File: src/rtl/dac_sample_sequencer.sv
// Paces 12-bit sample codes from a small valid/ready FIFO into the DAC at a programmable rate.
// Optional saturating underrun counter enabled by defining DAC_SEQ_UNDERRUN_CNT_EN.
module dac_sample_sequencer #(
    parameter int          DIV_W      = 16,
    parameter int          FIFO_DEPTH = 4,
    parameter logic [11:0] MIDSCALE   = 12'h800
) (
    input  logic             clk,
    input  logic             rst,
    input  logic             start,
    input  logic             stop,
    input  logic [DIV_W-1:0] div,
    input  logic [11:0]      s_data,
    input  logic             s_valid,
    output logic             s_ready,
    output logic [11:0]      dac_data,
    output logic             dac_en,
    output logic             busy,
    output logic             underrun
`ifdef DAC_SEQ_UNDERRUN_CNT_EN
    ,
    output logic [15:0]      underrun_cnt
`endif
);

    localparam int AW = $clog2(FIFO_DEPTH);
    localparam logic [AW:0] DEPTH_L = (AW+1)'(FIFO_DEPTH);

    typedef enum logic [1:0] {IDLE, RUN, DRAIN} state_t;

    state_t           state_q, state_d;
    logic [DIV_W-1:0] cnt_q, cnt_d;
    logic [AW:0]      occ_q, occ_d;
    logic [AW-1:0]    wr_ptr_q, wr_ptr_d, rd_ptr_q, rd_ptr_d;
    logic [11:0]      mem_q [FIFO_DEPTH];
    logic [11:0]      mem_d [FIFO_DEPTH];
    logic [11:0]      dac_data_q, dac_data_d;
    logic             dac_en_q, dac_en_d;
    logic             underrun_q, underrun_d;
    logic             tick, push, pop, empty;

    always_comb begin
        empty   = (occ_q == '0);
        s_ready = (occ_q != DEPTH_L);
        tick    = (state_q != IDLE) && (cnt_q == '0);
        push    = s_valid && s_ready;
        pop     = tick && !empty;

        mem_d    = mem_q;
        wr_ptr_d = wr_ptr_q;
        rd_ptr_d = rd_ptr_q;
        if (push) begin
            mem_d[wr_ptr_q] = s_data;
            wr_ptr_d        = wr_ptr_q + AW'(1);
        end
        if (pop) rd_ptr_d = rd_ptr_q + AW'(1);

        occ_d = occ_q;
        case ({push, pop})
            2'b10:   occ_d = occ_q + (AW+1)'(1);
            2'b01:   occ_d = occ_q - (AW+1)'(1);
            default: occ_d = occ_q;
        endcase

        // The divider is frozen in IDLE and reloaded from div on start or on each tick.
        cnt_d = cnt_q;
        if (state_q == IDLE) begin
            if (start) cnt_d = div;
        end else if (tick) begin
            cnt_d = div;
        end else begin
            cnt_d = cnt_q - DIV_W'(1);
        end

        state_d = state_q;
        case (state_q)
            IDLE:    if (start) state_d = RUN;
            RUN:     if (stop)  state_d = DRAIN;
            DRAIN:   if (empty) state_d = IDLE;
            default: state_d = IDLE;
        endcase

        // An empty tick in RUN re-strobes the DAC on the held code; in DRAIN it is silent.
        dac_en_d   = tick && (pop || (state_q == RUN));
        underrun_d = tick && empty && (state_q == RUN);
        dac_data_d = pop ? mem_q[rd_ptr_q] : dac_data_q;
    end

    always_ff @(posedge clk) begin
        if (rst) begin
            state_q    <= IDLE;
            cnt_q      <= '0;
            occ_q      <= '0;
            wr_ptr_q   <= '0;
            rd_ptr_q   <= '0;
            dac_data_q <= MIDSCALE;
            dac_en_q   <= 1'b0;
            underrun_q <= 1'b0;
        end else begin
            state_q    <= state_d;
            cnt_q      <= cnt_d;
            occ_q      <= occ_d;
            wr_ptr_q   <= wr_ptr_d;
            rd_ptr_q   <= rd_ptr_d;
            dac_data_q <= dac_data_d;
            dac_en_q   <= dac_en_d;
            underrun_q <= underrun_d;
        end
    end

    always_ff @(posedge clk) begin
        mem_q <= mem_d;
    end

    assign dac_data = dac_data_q;
    assign dac_en   = dac_en_q;
    assign underrun = underrun_q;
    assign busy     = (state_q != IDLE);

`ifdef DAC_SEQ_UNDERRUN_CNT_EN
    logic [15:0] ucnt_q, ucnt_d;

    always_comb begin
        ucnt_d = ucnt_q;
        if ((state_q == IDLE) && start)
            ucnt_d = '0;
        else if (underrun_d && (ucnt_q != 16'hFFFF))
            ucnt_d = ucnt_q + 16'd1;
    end

    always_ff @(posedge clk) begin
        if (rst) ucnt_q <= '0;
        else     ucnt_q <= ucnt_d;
    end

    assign underrun_cnt = ucnt_q;
`endif

endmodule

File: config.mk
export PLATFORM = ihp-sg13g2
export DESIGN_NAME = dac_sample_sequencer
export DESIGN_NICKNAME = d
export VERILOG_FILES = /design/src/rtl/dac_sample_sequencer.sv
export SDC_FILE = /design/constraint.sdc
export NUM_CORES = 1
export LEC_CHECK = 0
export ABC_AREA = 0
export BUFFER_PORTS_ARGS = -buffer_cell sg13g2_buf_2
export CAP_MARGIN = 15
export CORE_UTILIZATION = 50
export DETAILED_ROUTE_END_ITERATION = 8
export GPL_TIMING_DRIVEN = 0
export MAX_ROUTING_LAYER = Metal4
export PLACE_DENSITY = 0.68
export SYNTH_ARGS = -nofsm -noshare
export SYNTH_HDL_FRONTEND = slang
export SYNTH_SLANG_ARGS = --single-unit
File: constraint.sdc
create_clock -name clk -period 4 [get_ports clk]
set_input_delay 0.2 -clock clk [delete_from_list [all_inputs] [get_ports clk]]
set_output_delay 0.2 -clock clk [all_outputs]
set_load 0.05 [all_outputs]
==> summary.txt, run 1 <==
Critical path
  – CP Data Required Time: about 4200 ps
  – Crit path launch type: flip-flop
  – Crit path max fanout: 8
  – Buf+Inv Stages, Crit Path: 6
  – Most frequent CP cell: buf_8
  – Setup crit start: cnt_q[0]
  – CP max stage delay: 240 ps
  – Worst path slowest cell: nor4_2
  – Crit Path Class: flip-flop to flip-flop
  – Crit-path leading delay family: buffers and inverters
  – Critical-path cell list: buf_8 -> nor4_2 -> nand3_1 -> buf_4 -> buf_1 -> nor3_2 -> buf_8 -> buf_8 -> buf_1 -> nand2_1 -> a21oi_1
  – Reg2reg start: cnt_q[0]
  – CP endpoint kind: flip-flop
  – Arrival time worst endpoint: 1950 ps

Pwr
  – Gate power share: 14.1%
  – Net Sw Frac: 18.5%
  – Reg power frac: 63.3%
  – Pleak: 432 nW
  – Peak VDD IR: 3.26 mV
  – Internal power: between 1.5 and 2 mW
  – Pwr dens: 243 mW/mm^2
  – Clock network power share: a little under a quarter
  – P_sw: between 0.4 and 0.5 mW
  – Final Power: approximately 2.3 mW

Global route
  – GRT Residual Overflow: 0
  – First-pass GRT wire length: 23100 um
  – Initial antenna violation count: 0
  – Pin count of the biggest net entering global routing: 17
  – Vias in the first global route: between 3000 and 4000
  – Gr usage total: between 10 and 15%

Timing
  – Max-fanout violation count: 1
  – Setup tns final: 0 ps
  – Final setup fails: 0
  – Tmin final: 1740 ps
  – Worst Max-Slew Pin Slew: between 300 and 400 ps
  – RSZ-0062 raised after global routing: no
  – Headroom to the max-slew limit: 84.4%
  – Worst clock skew: 4.52 ps
  – Final Max Tran Viols: 0
  – Fin crit share: 43.6%
  – FMAX: 0.573 GHz
  – Final hold vios: 0

Floorplanning
  – Die ar.: about 0.026 mm^2
  – Initial core utilization: between 50% and 60%
  – Core ar.: 0.0157 mm^2
  – Site row count: 33
  – Tapcells: 0
  – Die height: 162 um
  – Die width: 162 um
  – Num ports: 49

Run status
  – Failing checks: fanout limit
  – Outcome: finished, violations left

Drt
  – Final ANT Viol Nets: 0
  – DRT Pass-1 Iters: 4
  – Wl on Metal2: 7860 um
  – Vias per cell: 5.65
  – WL Metal3: 6400 um
  – Remaining DRCs: 0
  – Vias: 3192
  – Final wirelength: 14400 um
  – Detailed Route Iter0 Violations: 215
  – Metal4 wire len: 173 um
  – WL/cell: roughly 26 um

Hold path
  – Hold wc startpoint: div[12]
  – Hold crit path type: input port to flip-flop

Yosys
  – Mapped cell area: 0.00802 mm^2
  – Yosys Warn Count: 1
  – Most common cell in the synthesized netlist: dfrbpq_1
  – Seq cells post-synth: 87
  – Most common flop cell mapped by yosys: dfrbpq_1
  – Synthesized instance count: 389
  – Sequential-to-total area share from yosys stat: 53.2%
  – Post-synth top area cell: dfrbpq_1
  – Synth cell count leaders: dfrbpq_1 (87), mux2_1 (55), nand2_1 (36)
  – Mean Syn Cell Area: 20.6 um^2
  – Synth cell types: 38
  – Top post-synthesis cells by area: dfrbpq_1 (53%), mux2_1 (12%), mux4_1 (5.7%)
  – Synth top area share: 53.2%

Clock tree
  – CTS tree: built
  – Clock tree root buffer cell: buf_4
  – Clock slew at reported path FFs: about 40 ps
  – Setup Fix Bufs, Post-CTS: 0
  – Hold buffer count at cts: 0
  – H-tree depth: 4
  – Post_cts resized: 0
  – Clock buffer depth: 2
  – Worst-Skew Late Latency: between 300 and 400 ps
  – CTS Buf Count: 17
  – CTS Sinks: 87

Cells and area
  – Final Net Count: between 500 and 600
  – Share of cells above drive strength 1: 17.2%
  – Diodes inserted: 0
  – Register Area: approximately 0.0043 mm^2
  – Filler cell count: approximately 830
  – Multi-input logic area: 0.00331 mm^2
  – Core Util, Final: between 60 and 70%
  – Layout area overhead: 20.1%

Placement
  – Post-DP HPWL: 11100 um
  – PortBufs: 47
  – GP Congestion: 0.573

Job
  – Max-Cap Viols: 0
[registers in the layout, summed over array words and instances, names as in the netlist]
signal    flops
mem_q        48
cnt_q        16
dac_data     12
occ_q         3
rd_ptr_q      2
state_q       2
wr_ptr_q      2
dac_en        1
underrun      1
[final timing paths]
kind | to | slack (ps) | cells after the start
hold / removal | cnt_q[12] | 30 | 3
setup reg to reg | dac_data[7] | 2260 | 11
setup / recovery | dac_data[7] | 2260 | 11
hold reg to reg | dac_data[5] | 300 | 2
[routing by layer]
metal | track usage, % | up-vias | share of wire, %
Metal5 | - | - | 0
Metal2 | 19.5 | 1427 | 54
Metal4 | 0 | 0 | 1.2
Metal3 | 12.7 | 39 | 44
Metal1 | - | 1726 | -
[placed cells by master, fill, tap and decap left out, types with 18 or more instances in the layout]
cell type and n:
dfrbpq_1 87, tiehi 87, buf_2 55, mux2_1 55, nand2_1 36, a21oi_1 30
buf_1 28, buf_8 22, nor2_1 20, o21ai_1 19, inv_1 18
[cells by family (layout without fill, tap and decap cells)]
logic type | Yosys count | after routing | synth area share, %
muxes | 67 | 67 | 18.1
DFF | 87 | 87 | 53.2
buffers and inverters | 41 | 131 | 5.45
xor gates and xnor gates | 5 | 5 | 0.905
and+or+nand+nor | 124 | 124 | 14.3
AOI/OAI and AO/OA | 64 | 64 | 7.92
other | 1 | 87 | 0.0905
[per-stage QoR]
stage	instances	worst slack [ps]	hold slack [ps]	cell area, um^2
2_1_floorplan	475	2680	286	8640
3_3_place_gp	522	2580	287	9070
3_5_place_dp	539	2260	289	9190
4_1_cts	565	2240	16.9	9630
5_1_grt	565	2110	10.2	9630
6_report	565	2260	28.1	9630
[power by group through the flow]
stage / logic [mW] / registers (mW) / clock network (mW)
CTS: 0.328 / 1.48 / 0.544
floorplan: 0.256 / 1.47 / 0
global placement: 0.313 / 1.49 / 0
finish: 0.330 / 1.48 / 0.529
global route: 0.364 / 1.49 / 0.580
detailed placement: 0.325 / 1.49 / 0
[worst register-to-register path, stage delays in order (launching register included)]
cell and delay [ps]:
dfrbpq_1 180, buf_8 80, nor4_2 240, nand3_1 130
buf_4 90, buf_1 150, nor3_2 140, buf_8 120
buf_8 80, buf_1 180, nand2_1 130, a21oi_1 80
[cell type report]
type                    instances  area share (%)
tie cells                      87            6.55
plain buffers                  31            3.96
inverters                      10           0.584
flip-flops and latches         87            44.2
repair buffers                 64            5.71
clock buffers                  17            4.07
clock inverters                 9           0.509
multi-input cells             260            34.4
Power figures use the tool's default switching activity.
==> run 2, diff against run 1 <==
==> constraint.sdc (replaced) <==
create_clock -name clk -period 1.7 [get_ports clk]
set_input_delay 0.085 -clock clk [delete_from_list [all_inputs] [get_ports clk]]
set_output_delay 0.085 -clock clk [all_outputs]
set_load 0.05 [all_outputs]
==> summary.txt, run 2 (synthesis gave the netlist of run 1 again) <==
Run status
  – Outcome: finished, violations left
  – Failing checks: fanout limit

Floorplanning
  – Die height: 162 um (unchanged)
  – Num ports: 49 (unchanged)
  – Site row count: 33 (unchanged)
  – Initial core utilization: 50.9% (unchanged)
  – Die width: 162 um (unchanged)
  – Tapcells: 0 (unchanged)
  – Die ar.: 0.0261 mm^2 (unchanged)
  – Core ar.: 0.0157 mm^2 (unchanged)

Timing
  – Max-fanout violation count: 1 (unchanged)
  – Headroom to the max-slew limit: 84.8% (+0.36 points)
  – Final hold vios: 0 (unchanged)
  – Worst Max-Slew Pin Slew: 381 ps (-9.03 ps)
  – Tmin final: 1560 ps (-185 ps)
  – FMAX: 0.641 GHz (+12%)
  – Final setup fails: 0 (unchanged)
  – Final Max Tran Viols: 0 (unchanged)
  – Worst clock skew: 4.45 ps (-0.0656 ps)
  – Fin crit share: 91.7% (+48 points)
  – Final setup margin: 141 ps (-2110 ps)
  – Setup tns final: 0 ps (unchanged)
  – RSZ-0062 raised after global routing: no

Pwr
  – Pleak: 417 nW (-3.4%)
  – Net Sw Frac: 18.6% (+0.077 points)
  – Pwr dens: 553 mW/mm^2 (+130%)
  – P_sw: 1.03 mW (+140%)
  – Gate power share: 14.8% (+0.7 points)
  – Internal power: 4.51 mW (+140%)
  – Clock network power share: 22.5% (about the same)
  – Peak VDD IR: 7.68 mV (+140%)
  – Final Power: 5.55 mW (+140%)
  – Reg power frac: 62.8% (-0.5 points)

Critical path
  – Reg2Reg Depth: 6 (-5)
  – Worst R2R Setup Slack: 140 ps (-2110 ps)
  – Arrival time worst endpoint: 1760 ps (-190 ps)
  – CP endpoint kind: flip-flop
  – Crit path launch type: flip-flop
  – Crit path max fanout: 8 (unchanged)
  – Reg2reg start: rd_ptr_q[0]
  – CP Data Required Time: 1900 ps (-2300 ps)
  – RR Endpoint: dac_data[11]
  – Crit Path Class: flip-flop to flip-flop

Hold path
  – Hold crit path type: input port to flip-flop
  – Hold path depth: 4 (+1)
  – Hold endpoint: cnt_q[3]
  – Hold wc startpoint: div[3]

Drt
  – Remaining DRCs: 0 (unchanged)
  – WL Metal3: 6530 um (+2.0%)
  – Metal4 wire len: 183 um (+5.8%)
  – Final ANT Viol Nets: 0 (unchanged)
  – Vias per cell: 5.64 (-0.22%)
  – Wl on Metal2: 8150 um (+3.8%)
  – Vias: 3326 (+4.2%)
  – Final wirelength: 14900 um (+3.0%)
  – Detailed Route Iter0 Violations: 232 (+7.9%)
  – DRT Pass-1 Iters: 4 (unchanged)
  – WL/cell: 25.2 um (-1.4%)

Placement
  – GP Congestion: 0.573 (unchanged)
  – Pre-CTS WS: -40.7 ps (-2300 ps)
  – Post-DP HPWL: 11100 um (unchanged)
  – PortBufs: 47 (unchanged)

Cells and area
  – Biggest register: mem_q
  – Max reg flops: 48 (unchanged)
  – Diodes inserted: 0 (unchanged)
  – Most frequent cells in the layout: dfrbpq_1 (87), tiehi (87), buf_2 (56), mux2_1 (55), nand2_1 (36)
  – Layout area overhead: 25.1%
  – Share of cells above drive strength 1: 16.9% (-0.22 points)
  – Final Net Count: 616 (+4.2%)

Clock tree
  – CTS tree: built
  – H-tree depth: 4 (unchanged)
  – Clock slew at reported path FFs: 40 ps (about the same)
  – CTS Buf Count: 17 (unchanged)
  – Clock tree root buffer cell: buf_4
  – Clock buffer depth: 2 (unchanged)
  – CTS Sinks: 87 (unchanged)
  – Worst-Skew Late Latency: 330 ps (about the same)

Global route
  – GRT Residual Overflow: 0 (unchanged)
  – Gr usage total: 11.2% (+0.29 points)
  – Vias in the first global route: 3585 (+2.7%)
  – First-pass GRT wire length: 23700 um (+2.7%)
  – Initial antenna violation count: 0 (unchanged)
  – Pin count of the biggest net entering global routing: 17 (unchanged)

Job
  – Max-Cap Viols: 0 (unchanged)
-- run 2: changes by cell type in the layout (fill, tap and decap cells not counted), sizes merged --
cell,change
buf,+3
dlygate4sd3,+22
-- run 2: timing repair --
action,4_1_cts,5_1_grt
endpoints found under the setup margin,7,8
hold buffers,22,0
setup buffers,0,3
pin swaps,0,2
hold endpoints to repair,58,0
resized for setup,2,1
-- run 2: how the worst max path moves through the flow --
stage | start | to | slack [ps] | depth (start not counted)
finish | rd_ptr_q[0] | dac_data[11] | 140 | 6
global route | occ_q[0] | mem_q[33] | 20 | 9
CTS | cnt_q[0] | dac_data[7] | 30 | 11
detailed placement | cnt_q[0] | dac_data[7] | -40 | 11
global placement | cnt_q[6] | cnt_q[8] | 280 | 6
floorplan | occ_q[0] | mem_q[37] | 380 | 7
-- run 2: critical path, stage by stage (launching register included) --
cell,delay (ps)
dfrbpq_1,170
buf_1,270
buf_2,210
buf_1,330
mux4_1,320
nand2_1,50
nand3_1,80
-- run 2: per-layer routing --
layer   vias up  global-route usage [%]  share of wire [%]
Metal2     1500                    20.3                 55
Metal5        -                       -                  0
Metal4        0                       0                1.2
Metal1     1775                       -                  -
Metal3       51                    12.9                 44
-- run 2: area by class of cell --
| cell class | instances | area [um^2] |
|---|---|---|
| plain buffers | 31 | 381 |
| clock buffers | 17 | 392 |
| clock inverters | 9 | 49.0 |
| fillers | 799 | 5710 |
| inverters | 10 | 56.2 |
| multi-input cells | 260 | 3330 |
| flip-flops and latches | 87 | 4260 |
| tie cells | 87 | 631 |
| repair buffers | 89 | 933 |
-- run 2: through the flow --
step | cell area [um^2] | hold slack (ps) | instances | utilization (%)
2_1_floorplan | 8640 | 182 | 475 | -
3_3_place_gp | 9070 | 253 | 522 | 57.6
3_5_place_dp | 9190 | 255 | 539 | 58.4
4_1_cts | 10000 | 6.79 | 587 | 63.5
5_1_grt | 10000 | 9.49 | 590 | 63.7
6_report | 10000 | 18.7 | 590 | 63.7
-- run 2: power groups by stage --
stage | logic (mW) | clock network (mW) | registers (mW)
floorplan | 0.603 | 0 | 3.46
global placement | 0.736 | 0 | 3.50
detailed placement | 0.765 | 0 | 3.51
CTS | 0.803 | 1.28 | 3.48
global route | 0.899 | 1.36 | 3.52
finish | 0.819 | 1.25 | 3.48
==> run 3, diff against run 2 <==
--- a/config.mk
+++ b/config.mk
@@ -11,6 +11,7 @@
 export CORE_UTILIZATION = 50
 export DETAILED_ROUTE_END_ITERATION = 8
 export GPL_TIMING_DRIVEN = 0
+export HOLD_SLACK_MARGIN = 0.15
 export MAX_ROUTING_LAYER = Metal4
 export PLACE_DENSITY = 0.68
 export SYNTH_ARGS = -nofsm -noshare
==> summary.txt, run 3 (synthesis gave the netlist of run 1 again) <==
Run status
  – Failing checks: fanout limit
  – Outcome: finished, violations left

Timing
  – Worst Max-Slew Pin Slew: 366 ps (-15.4 ps)
  – Final Max Tran Viols: 0 (unchanged)
  – Min Hold Slack: 151 ps (+132 ps)
  – Max-fanout violation count: 1 (unchanged)
  – RSZ-0062 raised after global routing: no
  – Final setup fails: 0 (unchanged)
  – Headroom to the max-slew limit: 85.4% (+0.61 points)
  – Final setup margin: 77.2 ps (-63.8 ps)
  – Worst clock skew: 4.43 ps (-0.0234 ps)
  – Tmin final: 1620 ps (+63.8 ps)
  – Final hold vios: 0 (unchanged)
  – Fin crit share: 95.5% (+3.8 points)
  – FMAX: 0.616 GHz (-3.9%)

Drt
  – Detailed Route Iter0 Violations: 198 (-15%)
  – Final wirelength: 15100 um (+1.7%)
  – Final ANT Viol Nets: 0 (unchanged)
  – Vias: 3395 (+2.1%)
  – DRT Pass-1 Iters: 4 (unchanged)
  – Remaining DRCs: 0 (unchanged)
  – Vias per cell: 5.63 (-0.13%)
  – WL/cell: 25.1 um (-0.52%)

Global route
  – First-pass GRT wire length: 24100 um (+1.5%)
  – Metal3 Usage GRT: 13.0% (+0.16 points)
  – Vias in the first global route: 3649 (+1.8%)
  – Initial antenna violation count: 0 (unchanged)
  – Metal4 usage: 0.0695% (+0.069 points)
  – GRT Metal2 Usage: 20.6% (+0.24 points)
  – Pin count of the biggest net entering global routing: 17 (unchanged)
  – GR peak layer: Metal2
  – Gr usage total: 11.4% (+0.16 points)
  – GRT Residual Overflow: 0 (unchanged)

Critical path
  – CP endpoint kind: flip-flop
  – Crit Path Class: flip-flop to flip-flop
  – CP max stage delay: 390 ps (+60 ps)
  – CP Data Required Time: 1910 ps (about the same)
  – Critical-path cell list: or4_1 -> buf_4 -> nor3_2 -> nand2b_2 -> mux2_1 -> o21ai_1 -> dlygate4sd3_1
  – Crit-path leading delay family: simple AND/OR/NAND/NOR gates
  – Buf+Inv Stages, Crit Path: 2 (-1)
  – Crit path launch type: flip-flop
  – Worst path slowest cell: dlygate4sd3_1
  – Crit path max fanout: 7 (-1)
  – Arrival time worst endpoint: 1840 ps (+80 ps)

Clock tree
  – H-tree depth: 4 (unchanged)
  – Clock tree root buffer cell: buf_4
  – Clock slew at reported path FFs: 40 ps (about the same)
  – Clock buffer depth: 2 (unchanged)
  – CTS Sinks: 87 (unchanged)
  – Worst-Skew Late Latency: 330 ps (about the same)
  – CTS tree: built
  – CTS Buf Count: 17 (unchanged)

Floorplanning
  – Die height: 162 um (unchanged)
  – Tapcells: 0 (unchanged)
  – Core ar.: 0.0157 mm^2 (unchanged)
  – Die width: 162 um (unchanged)
  – Site row count: 33 (unchanged)
  – Die ar.: 0.0261 mm^2 (unchanged)
  – Initial core utilization: 50.9% (unchanged)
  – Num ports: 49 (unchanged)

Placement
  – Post-DP HPWL: 11100 um (unchanged)
  – Placed instance count: 539 (unchanged)
  – GP Congestion: 0.573 (unchanged)
  – Pre-CTS WS: -40.7 ps (unchanged)
  – PortBufs: 47 (unchanged)
  – Area after DPL: 0.00919 mm^2 (unchanged)

Cells and area
  – Final std cells w/o fill: 603 (+2.2%)
  – Biggest register: mem_q
  – Layout area overhead: 27.6%
  – Diodes inserted: 0 (unchanged)
  – Share of cells above drive strength 1: 16.6% (-0.37 points)
  – Most frequent cells in the layout: dfrbpq_1 (87), tiehi (87), buf_2 (56), mux2_1 (55), nand2_1 (36)
  – Max reg flops: 48 (unchanged)
  – Final Cell Area: 0.0102 mm^2 (+1.9%)
  – Final Net Count: 629 (+2.1%)

Job
  – Max-Cap Viols: 0 (unchanged)

Pwr
  – Pwr dens: 545 mW/mm^2 (-1.5%)
  – Final Power: 5.57 mW (+0.44%)
  – Pleak: 408 nW (-2.1%)
  – Peak VDD IR: 7.68 mV (about the same)

Hold path
  – Hold crit path type: input port to flip-flop
-- run 3: changes by cell type in the layout (fill, tap and decap cells not counted) --
cell           previous run  this run
dlygate4sd3_1            22        33
buf_1                    30        32
-- run 3: final timing paths --
| check | cells past startpoint | to | startpoint | slack [ps] |
|---|---|---|---|---|
| worst min register to register | 2 | dac_data[6] | dac_data[6] | 300 |
| worst min-delay path | 4 | cnt_q[2] | start | 150 |
| worst max-delay path | 7 | cnt_q[3] | cnt_q[6] | 80 |
| worst max register to register | 7 | cnt_q[3] | cnt_q[6] | 80 |
-- run 3: metal layers --
metal,wire (um),part of all wire [%]
Metal5,0,0
Metal4,269,1.8
Metal3,6610,44
Metal2,8240,55
-- run 3: power by group --
part	internal (mW)	switching (mW)
Combinational	0.487	0.357
Clock	0.725	0.521
Sequential	3.32	0.156
Total	4.53	1.03
-- run 3: stage by stage --
step                TNS (ps)  utilization (%)
detailed placement     -40.7             58.4
global route               0             64.9
CTS                        0             64.8
global placement           0             57.6
finish                     0             64.9
floorplan                  0                -
-- run 3: worst register-to-register path: stages (launching register included) --
cell and delay (ps):
dfrbpq_1 220, or4_1 220, buf_4 100, nor3_2 170, nand2b_2 150, mux2_1 160
o21ai_1 90, dlygate4sd3_1 390
-- run 3: area by class of cell --
cell class	instances	area (um^2)
Tie cell	87	631
Buffer	31	381
Clock buffer	17	392
Inverter	10	56.2
Fill cell	791	5520
Multi-Input combinational cell	260	3330
Sequential cell	87	4260
Timing Repair Buffer	102	1130
Clock inverter	9	49.0
-- run 3: repair_timing --
action                                  in CTS  in global routing
endpoints found under the setup margin       7                 11
endpoints found under the hold margin       71                  0
gates resized for setup                      2                  1
pin swaps                                    0                  4
setup buffers                                0                  5
hold buffers                                34                  0
